**src/rtl/tnoc_pkg.sv**
```systemverilog
// Shared NoC router types: VC mux FSM states, flit control markers and the
// wrap-around first-set-bit picker used by the VC arbiters.
package tnoc_pkg;

  localparam int unsigned TNOC_MAX_CHANNELS = 32;

  typedef enum logic {
    IDLE,
    LOCKED
  } vc_mux_state_e;

  typedef struct packed {
    logic head;
    logic tail;
  } flit_ctrl_t;

  // Index of the first set bit at or after ptr, wrapping modulo channels; 0 if none.
  function automatic int unsigned tnoc_rr_pick(
    input logic [TNOC_MAX_CHANNELS-1:0] valid,
    input int unsigned                  ptr,
    input int unsigned                  channels
  );
    int unsigned pick;
    int unsigned idx;
    logic        found;
    pick  = 0;
    found = 1'b0;
    for (int unsigned i = 0; i < TNOC_MAX_CHANNELS; i++) begin
      if (i < channels) begin
        idx = ptr + i;
        if (idx >= channels) idx = idx - channels;
        if (!found && valid[idx[4:0]]) begin
          pick  = idx;
          found = 1'b1;
        end
      end
    end
    return pick;
  endfunction

endpackage

```
**src/rtl/tnoc_rr_arbiter.sv**
```systemverilog
// Round-robin VC picker: scans from the pointer upward and moves the pointer
// past a VC once that VC's packet has completed.
module tnoc_rr_arbiter
  import tnoc_pkg::*;
#(
  parameter int CHANNELS = 2,
  parameter int VC_WIDTH = $clog2(CHANNELS)
) (
  input  logic                clk,
  input  logic                rst,
  input  logic                i_clear,
  input  logic [CHANNELS-1:0] i_request,
  input  logic                i_update,
  input  logic [VC_WIDTH-1:0] i_update_vc,
  output logic [VC_WIDTH-1:0] o_grant_vc
);

  logic [VC_WIDTH-1:0] rr_ptr;
  logic [VC_WIDTH-1:0] rr_next;

  assign o_grant_vc = VC_WIDTH'(tnoc_rr_pick(TNOC_MAX_CHANNELS'(i_request),
                                             32'(rr_ptr), CHANNELS));

  assign rr_next = (i_update_vc == VC_WIDTH'(CHANNELS - 1)) ? '0 : i_update_vc + 1'b1;

  always_ff @(posedge clk or posedge rst) begin
    if (rst) begin
      rr_ptr <= '0;
    end else if (i_clear) begin
      rr_ptr <= '0;
    end else if (i_update) begin
      rr_ptr <= rr_next;
    end
  end

endmodule

```
**src/rtl/tnoc_vc_packet_mux.sv**
```systemverilog
// Merges per-VC flit streams into one registered stream, holding a VC's grant
// for a whole packet. Define TNOC_VC_PACKET_MUX_FIXED_PRIORITY_EN for fixed priority.
module tnoc_vc_packet_mux
  import tnoc_pkg::*;
#(
  parameter int CHANNELS   = 2,
  parameter int FLIT_WIDTH = 64,
  parameter int VC_WIDTH   = $clog2(CHANNELS)
) (
  input  logic                           clk,
  input  logic                           rst,
  input  logic                           i_clear,
  input  logic [CHANNELS-1:0]            i_valid,
  output logic [CHANNELS-1:0]            o_ready,
  input  logic [CHANNELS-1:0]            i_head,
  input  logic [CHANNELS-1:0]            i_tail,
  input  logic [CHANNELS*FLIT_WIDTH-1:0] i_flit,
  output logic                           o_valid,
  input  logic                           i_ready,
  output logic                           o_head,
  output logic                           o_tail,
  output logic [FLIT_WIDTH-1:0]          o_flit,
  output logic [VC_WIDTH-1:0]            o_vc
);

  vc_mux_state_e       state_q;
  vc_mux_state_e       state_d;
  logic [VC_WIDTH-1:0] lock_vc;
  logic [VC_WIDTH-1:0] pick_vc_p0;
  logic [VC_WIDTH-1:0] sel_vc_p0;
  logic                open_p0;
  logic                accept_p0;
  logic                tail_done_p0;
  flit_ctrl_t          ctrl_p0;

`ifdef TNOC_VC_PACKET_MUX_FIXED_PRIORITY_EN
  assign pick_vc_p0 = VC_WIDTH'(tnoc_rr_pick(TNOC_MAX_CHANNELS'(i_valid), 0, CHANNELS));
`else
  tnoc_rr_arbiter #(
    .CHANNELS (CHANNELS),
    .VC_WIDTH (VC_WIDTH)
  ) u_arbiter (
    .clk         (clk),
    .rst         (rst),
    .i_clear     (i_clear),
    .i_request   (i_valid),
    .i_update    (tail_done_p0),
    .i_update_vc (sel_vc_p0),
    .o_grant_vc  (pick_vc_p0)
  );
`endif

  // Stage p0: select the source VC, decide acceptance and the next FSM state
  always_comb begin
    open_p0      = !o_valid || i_ready;
    sel_vc_p0    = (state_q == LOCKED) ? lock_vc : pick_vc_p0;
    accept_p0    = i_valid[sel_vc_p0] && open_p0 && !i_clear;
    ctrl_p0      = '{head: i_head[sel_vc_p0], tail: i_tail[sel_vc_p0]};
    tail_done_p0 = accept_p0 && ctrl_p0.tail;
    o_ready      = '0;
    state_d      = state_q;
    if (accept_p0) begin
      o_ready[sel_vc_p0] = 1'b1;
      state_d            = ctrl_p0.tail ? IDLE : LOCKED;
    end
    if (i_clear) state_d = IDLE;
  end

  always_ff @(posedge clk or posedge rst) begin
    if (rst) begin
      state_q <= IDLE;
      lock_vc <= '0;
    end else begin
      state_q <= state_d;
      if (accept_p0 && !ctrl_p0.tail) lock_vc <= sel_vc_p0;
    end
  end

  // Stage p1: output register
  always_ff @(posedge clk or posedge rst) begin
    if (rst) begin
      o_valid <= 1'b0;
      o_head  <= 1'b0;
      o_tail  <= 1'b0;
      o_flit  <= '0;
      o_vc    <= '0;
    end else begin
      if (i_clear) begin
        o_valid <= 1'b0;
      end else if (accept_p0) begin
        o_valid <= 1'b1;
      end else if (i_ready) begin
        o_valid <= 1'b0;
      end
      if (accept_p0) begin
        o_head <= ctrl_p0.head;
        o_tail <= ctrl_p0.tail;
        o_flit <= i_flit[sel_vc_p0*FLIT_WIDTH +: FLIT_WIDTH];
        o_vc   <= sel_vc_p0;
      end
    end
  end

endmodule

```
**config.mk**
```make
export PLATFORM = ihp-sg13g2
export DESIGN_NAME = tnoc_vc_packet_mux
export DESIGN_NICKNAME = d
export VERILOG_FILES = /design/src/rtl/tnoc_pkg.sv /design/src/rtl/tnoc_rr_arbiter.sv /design/src/rtl/tnoc_vc_packet_mux.sv
export SDC_FILE = /design/constraint.sdc
export NUM_CORES = 1
export LEC_CHECK = 0
export BUFFER_PORTS_ARGS = -buffer_cell sg13g2_buf_1
export CAP_MARGIN = 20
export CORE_UTILIZATION = 42
export DETAILED_ROUTE_END_ITERATION = 6
export GPL_ROUTABILITY_DRIVEN = 0
export PLACE_DENSITY = 0.82
export SLEW_MARGIN = 15
export SYNTH_ARGS = -nofsm -noshare
export SYNTH_HDL_FRONTEND = slang
export SYNTH_SLANG_ARGS = --single-unit
```
**constraint.sdc**
```tcl
create_clock -name clk -period 4.2 [get_ports clk]
set_input_delay 0.63 -clock clk [delete_from_list [all_inputs] [get_ports clk]]
set_output_delay 0.63 -clock clk [all_outputs]
set_load 0.02 [all_outputs]
```
Yosys cells after proc, flatten, opt, wreduce, memory -nomap -nowiden
Cells that the tools add are included.
W data, S select, Z words.

cells by class
  reduce and logical (&&, ||, !) cells = 14
  add/sub/neg operators = 4
  order comparisons = 6
  mux-type cells = 28
  shifts and indexed selects = 1

operators with widths
  cell                   count
  $shiftx A128 B8 Y64    1
  $ge A32 B2 Y1 const B  1
  $mux W1                22
  $lt A5 B6 Y1 const B   2
  $bmux W1 S5            2
  $mux W5                2
  $logic_and A1 B1 Y1    6
  $logic_not A1 Y1       4
  $reduce_bool A2 Y1     2
  $reduce_bool A3 Y1     1
  $sub A1 B2 Y3 const B  1
  $sub A2 B2 Y3 const B  1
  $add A1 B1 Y2 const B  1
  $ge A1 B2 Y1 const B   1
  $lt A1 B2 Y1 const B   1
  $mux W2                1
  $add A1 B1 Y1 const B  1
  $demux W1 S1           1
  $ge A1 B1 Y1 const B   1
  $logic_or A1 B1 Y1     1

word-level totals
  bits in registers = 71
  word-level logic and storage cells = 61
  output and inout port bits = 70
  input bits = 138

Logic depth before layout (Yosys ltp)
Gate-level depths: netlist (run 1).

  depth after elaboration = 16
  gate-level depth with buffers = 6
  mapped depth without buffers = 4

By module
A second synthesis (run 1) with hierarchy kept.

second synthesis, totals
  cell total of the unflattened synthesis = 317
  area, all modules = 5,769.1 um2

modules (own cells, without submodules)
  module              area an instance (um2)  seq. area each (um2)  instances  cells each
  tnoc_vc_packet_mux  5,663.9                 3,429.2               1          310
  tnoc_rr_arbiter     105.2                   49.0                  1          7

Least setup slack after synthesis (run 1)
OpenSTA, ideal clock, no wires.

  kind = input to output
  start = input port i_valid[1]
  end = output port o_ready[1]
  stages = 5
  data arrival time = 1.260 ns
  setup slack = 2.310 ns
  buffers on the path = 2
  data required time = 3.570 ns
  cell sequence = nor2b_1 a21o_1 buf_4 buf_4 and2_1

between the ends
  longest elaborated chain between the ends = 12
  elaborated cells between the ends (all ways) = 20
  those cells by class = 2 x order compare; 13 x mux; 5 x reduce/logical

RTL lines
  item                                                                  RTL line                                            text
  start: declaration                                                    tnoc_vc_packet_mux.sv:13                            input logic [CHANNELS-1:0] i_valid,
  $bmux W1 S5                                                           tnoc_pkg.sv:32                                      if (!found && valid[idx[4:0]]) begin
  $mux W1 (implied by the code)                                         tnoc_pkg.sv:32
  $mux W1                                                               tnoc_pkg.sv:32
  $logic_not A1 Y1                                                      tnoc_pkg.sv:32
  $logic_and A1 B1 Y1                                                   tnoc_pkg.sv:32
  $mux W1                                                               tnoc_pkg.sv:32
  $mux W1                                                               tnoc_vc_packet_mux.sv:56                            sel_vc_p0 = (state_q == LOCKED) ? lock_vc : pick_vc_p0;
  $lt A1 B2 Y1 (implied by the code), or another cell as far along      tnoc_vc_packet_mux.sv:63                            o_ready[sel_vc_p0] = 1'b1;
  $logic_and A1 B1 Y1 (implied by the code) or $mux W1 (tied branches)  tnoc_vc_packet_mux.sv:63, tnoc_vc_packet_mux.sv:57
  $mux W1 (implied by the code) or $logic_and A1 B1 Y1 (tied branches)  tnoc_vc_packet_mux.sv:63, tnoc_vc_packet_mux.sv:57
  $demux W1 S1 or $logic_and A1 B1 Y1 (tied branches)                   tnoc_vc_packet_mux.sv:63, tnoc_vc_packet_mux.sv:57
  $mux W2 (*)                                                           tnoc_vc_packet_mux.sv:62                            if (accept_p0) begin
  end: declaration                                                      tnoc_vc_packet_mux.sv:14                            output logic [CHANNELS-1:0] o_ready,

Every way passes the cells marked *; elsewhere a longest branch is shown, timed or not. The select of a mux whose other input is x is not followed.

Worst setup path after layout (run 1)
  start = input port i_valid[1]
  end = output port o_ready[0]

The elaborated chain is that of the path after synthesis.

==> qor.tcl, run 1 <==
set qor(cts.sinks) 71
set qor(detailedRoute.firstPassIterationCount) 4
set qor(worst-setup-path-type) {in -> out}
set qor(grt.overflow.total) 0
set qor(timing_hold_violations_final) 0
set qor(route.detailed.drc) 0
set qor(clock_tree.htree_level_count) 4
set qor(core_area_um2) 14900
set qor(power.ir.vdd_worst_v) 0.00364
set qor(synth_area_per_cell_um2) 25.7
set qor(post_synth_inst_count) 251
set qor(worst_r2r_path_depth) 7
set qor(finalMaxSlewViolations) 0
set qor(number_of_max_fanout_violations_in_the_final_report) 1
set qor(tritoncts) {done}
set qor(fp.dieArea_um2) 25200
set qor(grt_pass1_vias) 3135
set qor(ant_nets) 0
set qor(final_core_utilization_pct) 56.0
set qor(finalHoldWorstSlack_ns) 0.314
set qor(synth.largest_area_cell) {sg13g2_dfrbpq_1}
set qor(area_growth_pct) 29.7
set qor(pre_cts_ws_ns) 1.94
set qor(final_worst_path_period_need_ns) 2.10
set qor(setup_viol_count_final) 0
set qor(dieWidth_um) 159
set qor(power.density_nw_per_um2) 341
set qor(maximum_net_fanout_on_the_critical_path) 8
set qor(routed_wl_um) 14900
set qor(ys_ff_latch) 71
set qor(cts_post_setup_buffers_inserted) 0
set qor(nets) 631
set qor(rows) 32
set qor(cp.required_ns) 3.57
set qor(status) {finished with violations}
set qor(chipHeight_um) 159
set qor(worst_setup_path_start_kind) {primary input}
set qor(number_of_antenna_violations_at_the_first_check_in_global_routing) 0
set qor(syn-num-nets) 389
set qor(drv_cap) 0
set qor(warning_count_from_the_yosys_run) 1
set qor(fin_area_um2) 8360
set qor(count_of_hold_fix_buffers_inserted_at_cts) 0
set qor(route.metal3.wl_um) 6850
set qor(totalPowerFinal_mw) 2.85
set qor(violated_checks) {max-fanout violations}
set qor(routed_wire_length_per_instance_um) 29.9
set qor(most_frequent_cells_in_the_layout) {sg13g2_buf_1, sg13g2_mux2_1, sg13g2_dfrbpq_1, sg13g2_buf_8, sg13g2_inv_1}
set qor(fin_skew_ns) 0.00268
set qor(fmax_ghz) 0.477
set qor(n_antenna_cell) 0
set qor(viasPerCell) 5.52
set qor(yosysSeqAreaShare_pct) 54.0
set qor(first_pass_grt_wire_length_um) 22500
set qor(post_synth_instance_area_um2) 6440
set qor(most_common_library_cell_in_the_layout_ignoring_fill_and_taps) {sg13g2_buf_1}
set qor(numCtsBuffers) 17
set qor(p_leak_nw) 465
set qor(hp-class) {reg -> reg}
set qor(detailroute.via_count) 2758
set qor(drt-metal2-wl_um) 7940
set qor(unrepaired_setup_endpoints_after_global_routing) {no}
set qor(dr_wl_metal4_um) 140
set qor(placedCellCount) 474
set qor(dr.first_iter.drc_count) 108
set qor(worst_slew_pin_slew_ns) 0.237
set qor(final-instance-count-excl-fill) 500
set qor(clock_network_latency_to_the_later_pin_of_the_worst_skew_pair_ns) 0.32
set qor(port-buffer-count) 207
set qor(cp_data_arrival_time_ns) 1.47
set qor(initial_core_util_pct) 43.2
set qor(worst_setup_hold_path_clk_slew_ns) 0.03
set qor(synth_area_leaders) {sg13g2_dfrbpq_1, sg13g2_mux2_1, sg13g2_buf_8, sg13g2_buf_4, sg13g2_o21ai_1}
set qor(setup_ws_ns) 2.10
set qor(track_usage_pct) 7.97
set qor(post_synth_num_cell_types) 23
set qor(top_level_ports) 208
set qor(slew-limit-headroom_pct) 90.6
set qor(dp_hpwl_um) 12600
set qor(layout_worst_path_cycle_share_pct) 49.9
set qor(layout-drive-gt1-share_pct) 3.80
set qor(clk_root_buffer_cell) {sg13g2_buf_4}
set qor(timing.hold.worst_path_depth) 1
set qor(critPathCaptureType) {output pin}
set qor(synth_top_area_share_pct) 54.0
set qor(finalSetupTns_ns) 0
set qor(cts.repair.resized) 0
set qor(post_dp_cell_area_um2) 7920
set qor(tap-cell-count) 0
set qor(cts_buffer_depth) 2
set qor(largest_net_degree_at_the_start_of_global_routing) 17
report_power, final:
group | internal, mW | switching, mW
registers | 1.36 | 0.107
logic | 0.437 | 0.463
clock network | 0.293 | 0.189
total | 2.09 | 0.759
final cells by class:
class / instances / area (µm²)
Clock buffer: 17 / 392
Clock inverter: 9 / 49.0
Timing Repair Buffer: 238 / 1730
Multi-Input combinational cell: 160 / 2680
Sequential cell: 71 / 3480
Inverter: 5 / 27.2
Fill cell: 785 / 6560
worst max-delay path, cell delays in order:
cell and delay, ns:
sg13g2_buf_1 0.06, sg13g2_nor2b_1 0.15, sg13g2_a21o_1 0.20, sg13g2_buf_1 0.22, sg13g2_nor2_1 0.08, sg13g2_buf_1 0.12
routing by layer:
metal	track usage (%)	vias to the layer above	share of wire [%]
Metal1	-	1456	-
Metal4	0	0	0.94
Metal5	0	-	0
Metal3	13.1	29	46
Metal2	19.5	1273	53
synth_stat cells:
cell,count
sg13g2_o21ai_1,5
sg13g2_buf_4,8
sg13g2_nor2_2,1
sg13g2_nand2b_1,2
sg13g2_or3_1,1
sg13g2_nor4_1,1
sg13g2_nand3b_1,1
sg13g2_buf_2,2
sg13g2_inv_1,5
sg13g2_nand3_1,1
sg13g2_and2_1,2
sg13g2_a21o_1,3
sg13g2_nor3_2,1
sg13g2_and3_1,1
sg13g2_nor3_1,1
sg13g2_mux2_1,132
sg13g2_nor2b_1,3
sg13g2_nand4_1,1
sg13g2_dfrbpq_1,71
sg13g2_buf_8,5
sg13g2_nor2_1,1
sg13g2_nand2_1,2
sg13g2_and4_1,1
worst paths after layout:
kind / start / endpoint / slack, ns
setup / recovery: i_valid[1] / o_ready[0] / 2.10
hold / removal: o_vc$_DFFE_PP0P_ / o_vc$_DFFE_PP0P_ / 0.31
setup reg to reg: state_q$_DFFE_PP0P_ / o_flit[53]$_DFFE_PP0P_ / 2.46
hold reg to reg: o_vc$_DFFE_PP0P_ / o_vc$_DFFE_PP0P_ / 0.31
max in group asynchronous: rst / lock_vc$_DFFE_PP0P_ / 2.61
min in group asynchronous: rst / o_flit[52]$_DFFE_PP0P_ / 0.62
registers in the layout (all words and copies together), names as in the netlist:
register / count
o_vc: 1
o_valid: 1
o_tail: 1
state_q: 1
o_head: 1
u_arbiter.rr_ptr: 1
lock_vc: 1
o_flit: 64
cell families after synthesis:
family	share of synthesized area, %
buf+inv	4.34
flops	54.0
compound gates	1.30
mux	37.2
simple gates	3.18
(Power assumes the default switching activity.)
==> inputs of run 2 (changes only) <==
--- a/config.mk
+++ b/config.mk
@@ -10,7 +10,7 @@
 export CORE_UTILIZATION = 42
 export DETAILED_ROUTE_END_ITERATION = 6
 export GPL_ROUTABILITY_DRIVEN = 0
-export PLACE_DENSITY = 0.82
+export PLACE_DENSITY = 0.85
 export SLEW_MARGIN = 15
 export SYNTH_ARGS = -nofsm -noshare
 export SYNTH_HDL_FRONTEND = slang
==> constraint.sdc (replaced) <==
create_clock -name clk -period 1.72 [get_ports clk]
set_input_delay 0.258 -clock clk [delete_from_list [all_inputs] [get_ports clk]]
set_output_delay 0.258 -clock clk [all_outputs]
set_load 0.02 [all_outputs]
==> qor.tcl, run 2 (same netlist as run 1, synthesis figures left out) <==
set qor(status) {finished with violations}
set qor(violated_checks) {max-fanout violations}
set qor(most_common_library_cell_in_the_layout_ignoring_fill_and_taps) {sg13g2_buf_1}
set qor(tritoncts) {done}
set qor(dp_hpwl_um) 12600 ;# +0.67%
set qor(hp-class) {in -> reg}
set qor(first_pass_grt_wire_length_um) 22100 ;# -1.8%
set qor(routed_wire_length_per_instance_um) 29.2 ;# -2.2%
set qor(power.ir.vdd_worst_v) 0.0106 ;# +190%
set qor(worst_setup_path_start_kind) {register}
set qor(power.density_nw_per_um2) 826 ;# +140%
set qor(count_of_hold_fix_buffers_inserted_at_cts) 0 ;# unchanged
set qor(p_leak_nw) 460 ;# -1.1%
set qor(cp.required_ns) 1.46 ;# -2.11 ns
set qor(unrepaired_setup_endpoints_after_global_routing) {no}
set qor(setup_ws_ns) 0.153 ;# -1.95 ns
set qor(worst_slew_pin_slew_ns) 0.224 ;# -0.0126 ns
set qor(critPathCaptureType) {output pin}
set qor(ant_nets) 0 ;# unchanged
set qor(cp_data_arrival_time_ns) 1.31 ;# -0.16 ns
set qor(area_growth_pct) 32.7
set qor(worst_setup_hold_path_clk_slew_ns) 0.03 ;# about the same
set qor(filler_cell_count) 764 ;# -2.7%
set qor(cts_buffer_depth) 2 ;# unchanged
set qor(clock_tree.htree_level_count) 4 ;# unchanged
set qor(hold_path.startpoint) {i_clear}
set qor(cts.sinks) 71 ;# unchanged
set qor(number_of_max_fanout_violations_in_the_final_report) 1 ;# unchanged
set qor(most_frequent_cells_in_the_layout) {sg13g2_buf_1, sg13g2_mux2_1, sg13g2_dfrbpq_1, sg13g2_buf_8, sg13g2_inv_1}
set qor(largest_net_degree_at_the_start_of_global_routing) 17 ;# unchanged
set qor(layout-drive-gt1-share_pct) 6.92 ;# +3.1 points
set qor(final_worst_path_period_need_ns) 1.57
set qor(initial_core_util_pct) 43.2 ;# unchanged
set qor(port-buffer-count) 207 ;# unchanged
set qor(viasPerCell) 5.42 ;# -1.7%
set qor(track_usage_pct) 7.86 ;# -0.11 points
set qor(nets) 637 ;# +0.95%
set qor(finalSetupTns_ns) 0 ;# unchanged
set qor(finalMaxSlewViolations) 0 ;# unchanged
set qor(number_of_flip_flops_under_the_largest_register_name) 64 ;# unchanged
set qor(crit_start) {state_q$_DFFE_PP0P_}
set qor(n_antenna_cell) 0 ;# unchanged
set qor(pre_cts_ws_ns) 0.207 ;# -1.73 ns
set qor(cts.repair.resized) 0 ;# unchanged
set qor(chipHeight_um) 159 ;# unchanged
set qor(clock_network_latency_to_the_later_pin_of_the_worst_skew_pair_ns) 0.33 ;# about the same
set qor(rows) 32 ;# unchanged
set qor(fin_skew_ns) 0.00538 ;# +0.00270 ns
set qor(largest-register) {o_flit}
set qor(worst-setup-path-type) {reg -> out}
set qor(routed_wl_um) 14800 ;# -1.0%
set qor(clk_root_buffer_cell) {sg13g2_buf_4}
set qor(fmax_ghz) 0.638
set qor(detailedRoute.firstPassIterationCount) 4 ;# unchanged
set qor(dieWidth_um) 159 ;# unchanged
set qor(totalPowerFinal_mw) 7.06 ;# +150%
set qor(grt_pass1_vias) 3059 ;# -2.4%
set qor(slew-limit-headroom_pct) 91.1 ;# +0.50 points
set qor(layout_worst_path_cycle_share_pct) 91.1
set qor(top_level_ports) 208 ;# unchanged
set qor(dr.first_iter.drc_count) 118 ;# +9.3%
set qor(maximum_net_fanout_on_the_critical_path) 7 ;# -1
set qor(detailroute.via_count) 2745 ;# -0.47%
set qor(tap-cell-count) 0 ;# unchanged
set qor(reg2reg_from) {lock_vc$_DFFE_PP0P_}
set qor(fp.dieArea_um2) 25200 ;# unchanged
set qor(grt.overflow.total) 0 ;# unchanged
set qor(numCtsBuffers) 17 ;# unchanged
set qor(timing_hold_violations_final) 0 ;# unchanged
set qor(drv_cap) 0 ;# unchanged
set qor(setup_viol_count_final) 0 ;# unchanged
set qor(core_area_um2) 14900 ;# unchanged
set qor(number_of_antenna_violations_at_the_first_check_in_global_routing) 0 ;# unchanged
set qor(route.detailed.drc) 0 ;# unchanged
set qor(cts_post_setup_buffers_inserted) 0 ;# unchanged
[run 2: per-stage QoR]
| stage | hold slack [ns] | area [µm²] | instances | util, % |
|---|---|---|---|---|
| 3_3_place_gp | 0.298 | 8100 | 480 | 54.3 |
| 4_1_cts | 0.127 | 8550 | 506 | 57.3 |
| 2_1_floorplan | 0.297 | 6440 | 251 | - |
| 6_report | 0.133 | 8550 | 506 | 57.3 |
| 3_5_place_dp | 0.305 | 8100 | 480 | 54.3 |
| 5_1_grt | 0.116 | 8550 | 506 | 57.3 |
[run 2: path summary, 6_finish.rpt]
check                                          to  slack (ns)  cells past startpoint
max                                    o_ready[1]        0.15                      5
min                           o_valid$_DFFE_PP0P_        0.13                      2
max reg2reg                o_flit[40]$_DFFE_PP0P_        0.41                      6
min reg2reg                      o_vc$_DFFE_PP0P_        0.31                      1
max in group asynchronous  o_flit[60]$_DFFE_PP0P_        1.08                      4
min in group asynchronous   o_flit[1]$_DFFE_PP0P_        0.24                      2
[run 2: layer usage]
metal	routed length [µm]	global-route usage, %	share of wire (%)
Metal5	0	0	0
Metal4	181	0	1.2
Metal3	6640	12.6	45
Metal2	7950	19.7	54
[run 2: worst max-delay path: stages (launching register included)]
cell             delay [ns]
sg13g2_dfrbpq_1        0.20
sg13g2_nor2b_1         0.14
sg13g2_a21o_2          0.23
sg13g2_buf_2           0.16
sg13g2_and2_1          0.12
sg13g2_buf_1           0.13
[run 2: power breakdown]
part,internal [mW],switching (mW),total [mW]
clock network,0.715,0.437,1.15
logic,1.17,1.15,2.32
registers,3.32,0.260,3.58
[run 2: area by class of cell]
cell class,instances,area [µm²],share of cell area [%]
Clock buffer,17,392,4.59
Clock inverter,9,49.0,0.573
Sequential cell,71,3480,40.7
Inverter,5,27.2,0.318
Multi-Input combinational cell,160,2690,31.4
Timing Repair Buffer,244,1920,22.4
==> inputs of run 3 (changes only) <==
--- a/config.mk
+++ b/config.mk
@@ -5,7 +5,7 @@
 export SDC_FILE = /design/constraint.sdc
 export NUM_CORES = 1
 export LEC_CHECK = 0
-export BUFFER_PORTS_ARGS = -buffer_cell sg13g2_buf_1
+export BUFFER_PORTS_ARGS = -buffer_cell sg13g2_buf_2
 export CAP_MARGIN = 20
 export CORE_UTILIZATION = 42
 export DETAILED_ROUTE_END_ITERATION = 6
==> qor.tcl, run 3 (same netlist as run 1, synthesis figures left out) <==
set qor(viasPerCell) 5.48 ;# +1.0%
set qor(detailroute.via_count) 2768 ;# +0.84%
set qor(top_level_ports) 208 ;# unchanged
set qor(grt_pass1_vias) 3118 ;# +1.9%
set qor(p_leak_nw) 455 ;# -1.2%
set qor(totalPowerFinal_mw) 7.22 ;# +2.3%
set qor(worst-setup-path-type) {reg -> out}
set qor(timing_hold_violations_final) 0 ;# unchanged
set qor(unrepaired_setup_endpoints_after_global_routing) {no}
set qor(layout_worst_path_cycle_share_pct) 92.6 ;# +1.5 points
set qor(cts.sinks) 71 ;# unchanged
set qor(ant_nets) 0 ;# unchanged
set qor(status) {finished with violations}
set qor(dr.first_iter.drc_count) 130 ;# +10%
set qor(count_of_hold_fix_buffers_inserted_at_cts) 0 ;# unchanged
set qor(number_of_max_fanout_violations_in_the_final_report) 1 ;# unchanged
set qor(detailedRoute.firstPassIterationCount) 4 ;# unchanged
set qor(finalMaxSlewViolations) 0 ;# unchanged
set qor(layout-drive-gt1-share_pct) 47.9 ;# +41 points
set qor(numCtsBuffers) 17 ;# unchanged
set qor(number_of_antenna_violations_at_the_first_check_in_global_routing) 0 ;# unchanged
set qor(number_of_flip_flops_under_the_largest_register_name) 64 ;# unchanged
set qor(dp_hpwl_um) 12800 ;# +1.1%
set qor(setup_viol_count_final) 0 ;# unchanged
set qor(initial_core_util_pct) 43.2 ;# unchanged
set qor(fin_skew_ns) 0.00261 ;# -0.00277 ns
set qor(critical_path_buf_inv_count) 2 ;# unchanged
set qor(tritoncts) {done}
set qor(worst_setup_hold_path_clk_slew_ns) 0.03 ;# about the same
set qor(finalHoldWorstSlack_ns) 0.107 ;# -0.0257 ns
set qor(power.ir.vdd_worst_v) 0.0115 ;# +8.3%
set qor(first_pass_grt_wire_length_um) 22500 ;# +2.0%
set qor(crit_family) {simple AND/OR/NAND/NOR gates}
set qor(largest_net_degree_at_the_start_of_global_routing) 17 ;# unchanged
set qor(worstPathCellList) {nor2b_1, a21o_2, buf_1, and2_1, buf_2}
set qor(rows) 32 ;# unchanged
set qor(area_growth_pct) 37.3
set qor(worst_path_largest_cell_delay_ns) 0.22 ;# about the same
set qor(fp.dieArea_um2) 25200 ;# unchanged
set qor(cp_data_arrival_time_ns) 1.34 ;# +0.03 ns
set qor(cp.required_ns) 1.46 ;# about the same
set qor(track_usage_pct) 8.01 ;# +0.15 points
set qor(core_area_um2) 14900 ;# unchanged
set qor(n_antenna_cell) 0 ;# unchanged
set qor(port-buffer-count) 207 ;# unchanged
set qor(cts_buffer_depth) 2 ;# unchanged
set qor(clock_network_latency_to_the_later_pin_of_the_worst_skew_pair_ns) 0.33 ;# about the same
set qor(hp-class) {in -> reg}
set qor(slew-limit-headroom_pct) 90.7 ;# -0.38 points
set qor(chipHeight_um) 159 ;# unchanged
set qor(most_frequent_cells_in_the_layout) {sg13g2_buf_2, sg13g2_mux2_1, sg13g2_dfrbpq_1, sg13g2_buf_1, sg13g2_buf_8}
set qor(drv_cap) 0 ;# unchanged
set qor(nets) 636 ;# -0.16%
set qor(fmax_ghz) 0.628 ;# -1.6%
set qor(most_common_library_cell_in_the_layout_ignoring_fill_and_taps) {sg13g2_buf_2}
set qor(critical_path.slowest_cell) {sg13g2_a21o_2}
set qor(largest-register) {o_flit}
set qor(dieWidth_um) 159 ;# unchanged
set qor(route.detailed.drc) 0 ;# unchanged
set qor(critPathCaptureType) {output pin}
set qor(worst_setup_path_start_kind) {register}
set qor(worst_slew_pin_slew_ns) 0.234 ;# +0.00958 ns
set qor(clk_root_buffer_cell) {sg13g2_buf_4}
set qor(final_worst_path_period_need_ns) 1.59 ;# +0.0258 ns
set qor(routed_wl_um) 15200 ;# +2.6%
set qor(violated_checks) {max-fanout violations}
set qor(routed_wire_length_per_instance_um) 30.0 ;# +2.8%
set qor(power.density_nw_per_um2) 816 ;# -1.1%
set qor(final-instance-count-excl-fill) 505 ;# -0.20%
set qor(grt.overflow.total) 0 ;# unchanged
set qor(maximum_net_fanout_on_the_critical_path) 6 ;# -1
set qor(clock_tree.htree_level_count) 4 ;# unchanged
set qor(tap-cell-count) 0 ;# unchanged
set qor(finalSetupTns_ns) 0 ;# unchanged
set qor(placedCellCount) 479 ;# -0.21%
## run 3: cell count changes in the layout (fill, tap and decap cells not counted), sizes merged
cell	delta
buf	-1
## run 3: power by group
group | internal [mW] | total, mW | switching (mW)
Combinational | 1.31 | 2.47 | 1.16
Sequential | 3.32 | 3.59 | 0.270
Clock | 0.715 | 1.16 | 0.446
## run 3: path summary, 6_finish.rpt
kind / start / end / slack, ns / cells after the start
min: i_clear / o_valid$_DFFE_PP0P_ / 0.11 / 2
max reg2reg: state_q$_DFFE_PP0P_ / o_flit[29]$_DFFE_PP0P_ / 0.39 / 6
min reg2reg: o_vc$_DFFE_PP0P_ / o_vc$_DFFE_PP0P_ / 0.31 / 1
max: state_q$_DFFE_PP0P_ / o_ready[1] / 0.13 / 5
min in group asynchronous: rst / o_flit[10]$_DFFE_PP0P_ / 0.16 / 2
max in group asynchronous: rst / o_flit[56]$_DFFE_PP0P_ / 1.02 / 4
## run 3: area by class of cell
class	instances	area, µm²
fillers	739	6080
flip-flops and latches	71	3480
multi-input cells	160	2690
repair buffers	243	2210
clock buffers	17	392
clock inverters	9	49.0
inverters	5	27.2
## run 3: what timing repair did
item	in CTS	in global routing
setup buffers	0	0
resized for setup	0	1
setup endpoints to repair	0	1
## run 3: worst register-to-register path, delay by kind of cell (launching register included)
| kind | cells | stage delay (ns) |
|---|---|---|
| flops | 1 | 0.20 |
| compound gates | 1 | 0.22 |
| simple gates | 1 | 0.17 |
| mux | 2 | 0.32 |
| buf+inv | 2 | 0.30 |
## run 3: through the flow
stage,instance area (µm²),setup WS [ns],utilization (%)
global placement,8400,0.277,56.3
global route,8840,0.0244,59.3
floorplan,6440,0.0164,-
finish,8840,0.127,59.3
detailed placement,8400,0.195,56.3
CTS,8840,0.0580,59.3
## run 3: metal layers
layer / track usage, % / routed length (µm) / up-vias
Metal5: 0 / 0 / -
Metal4: 0 / 238 / 0
Metal3: 12.7 / 6700 / 41
Metal2: 20.2 / 8220 / 1262
Metal1: - / - / 1465
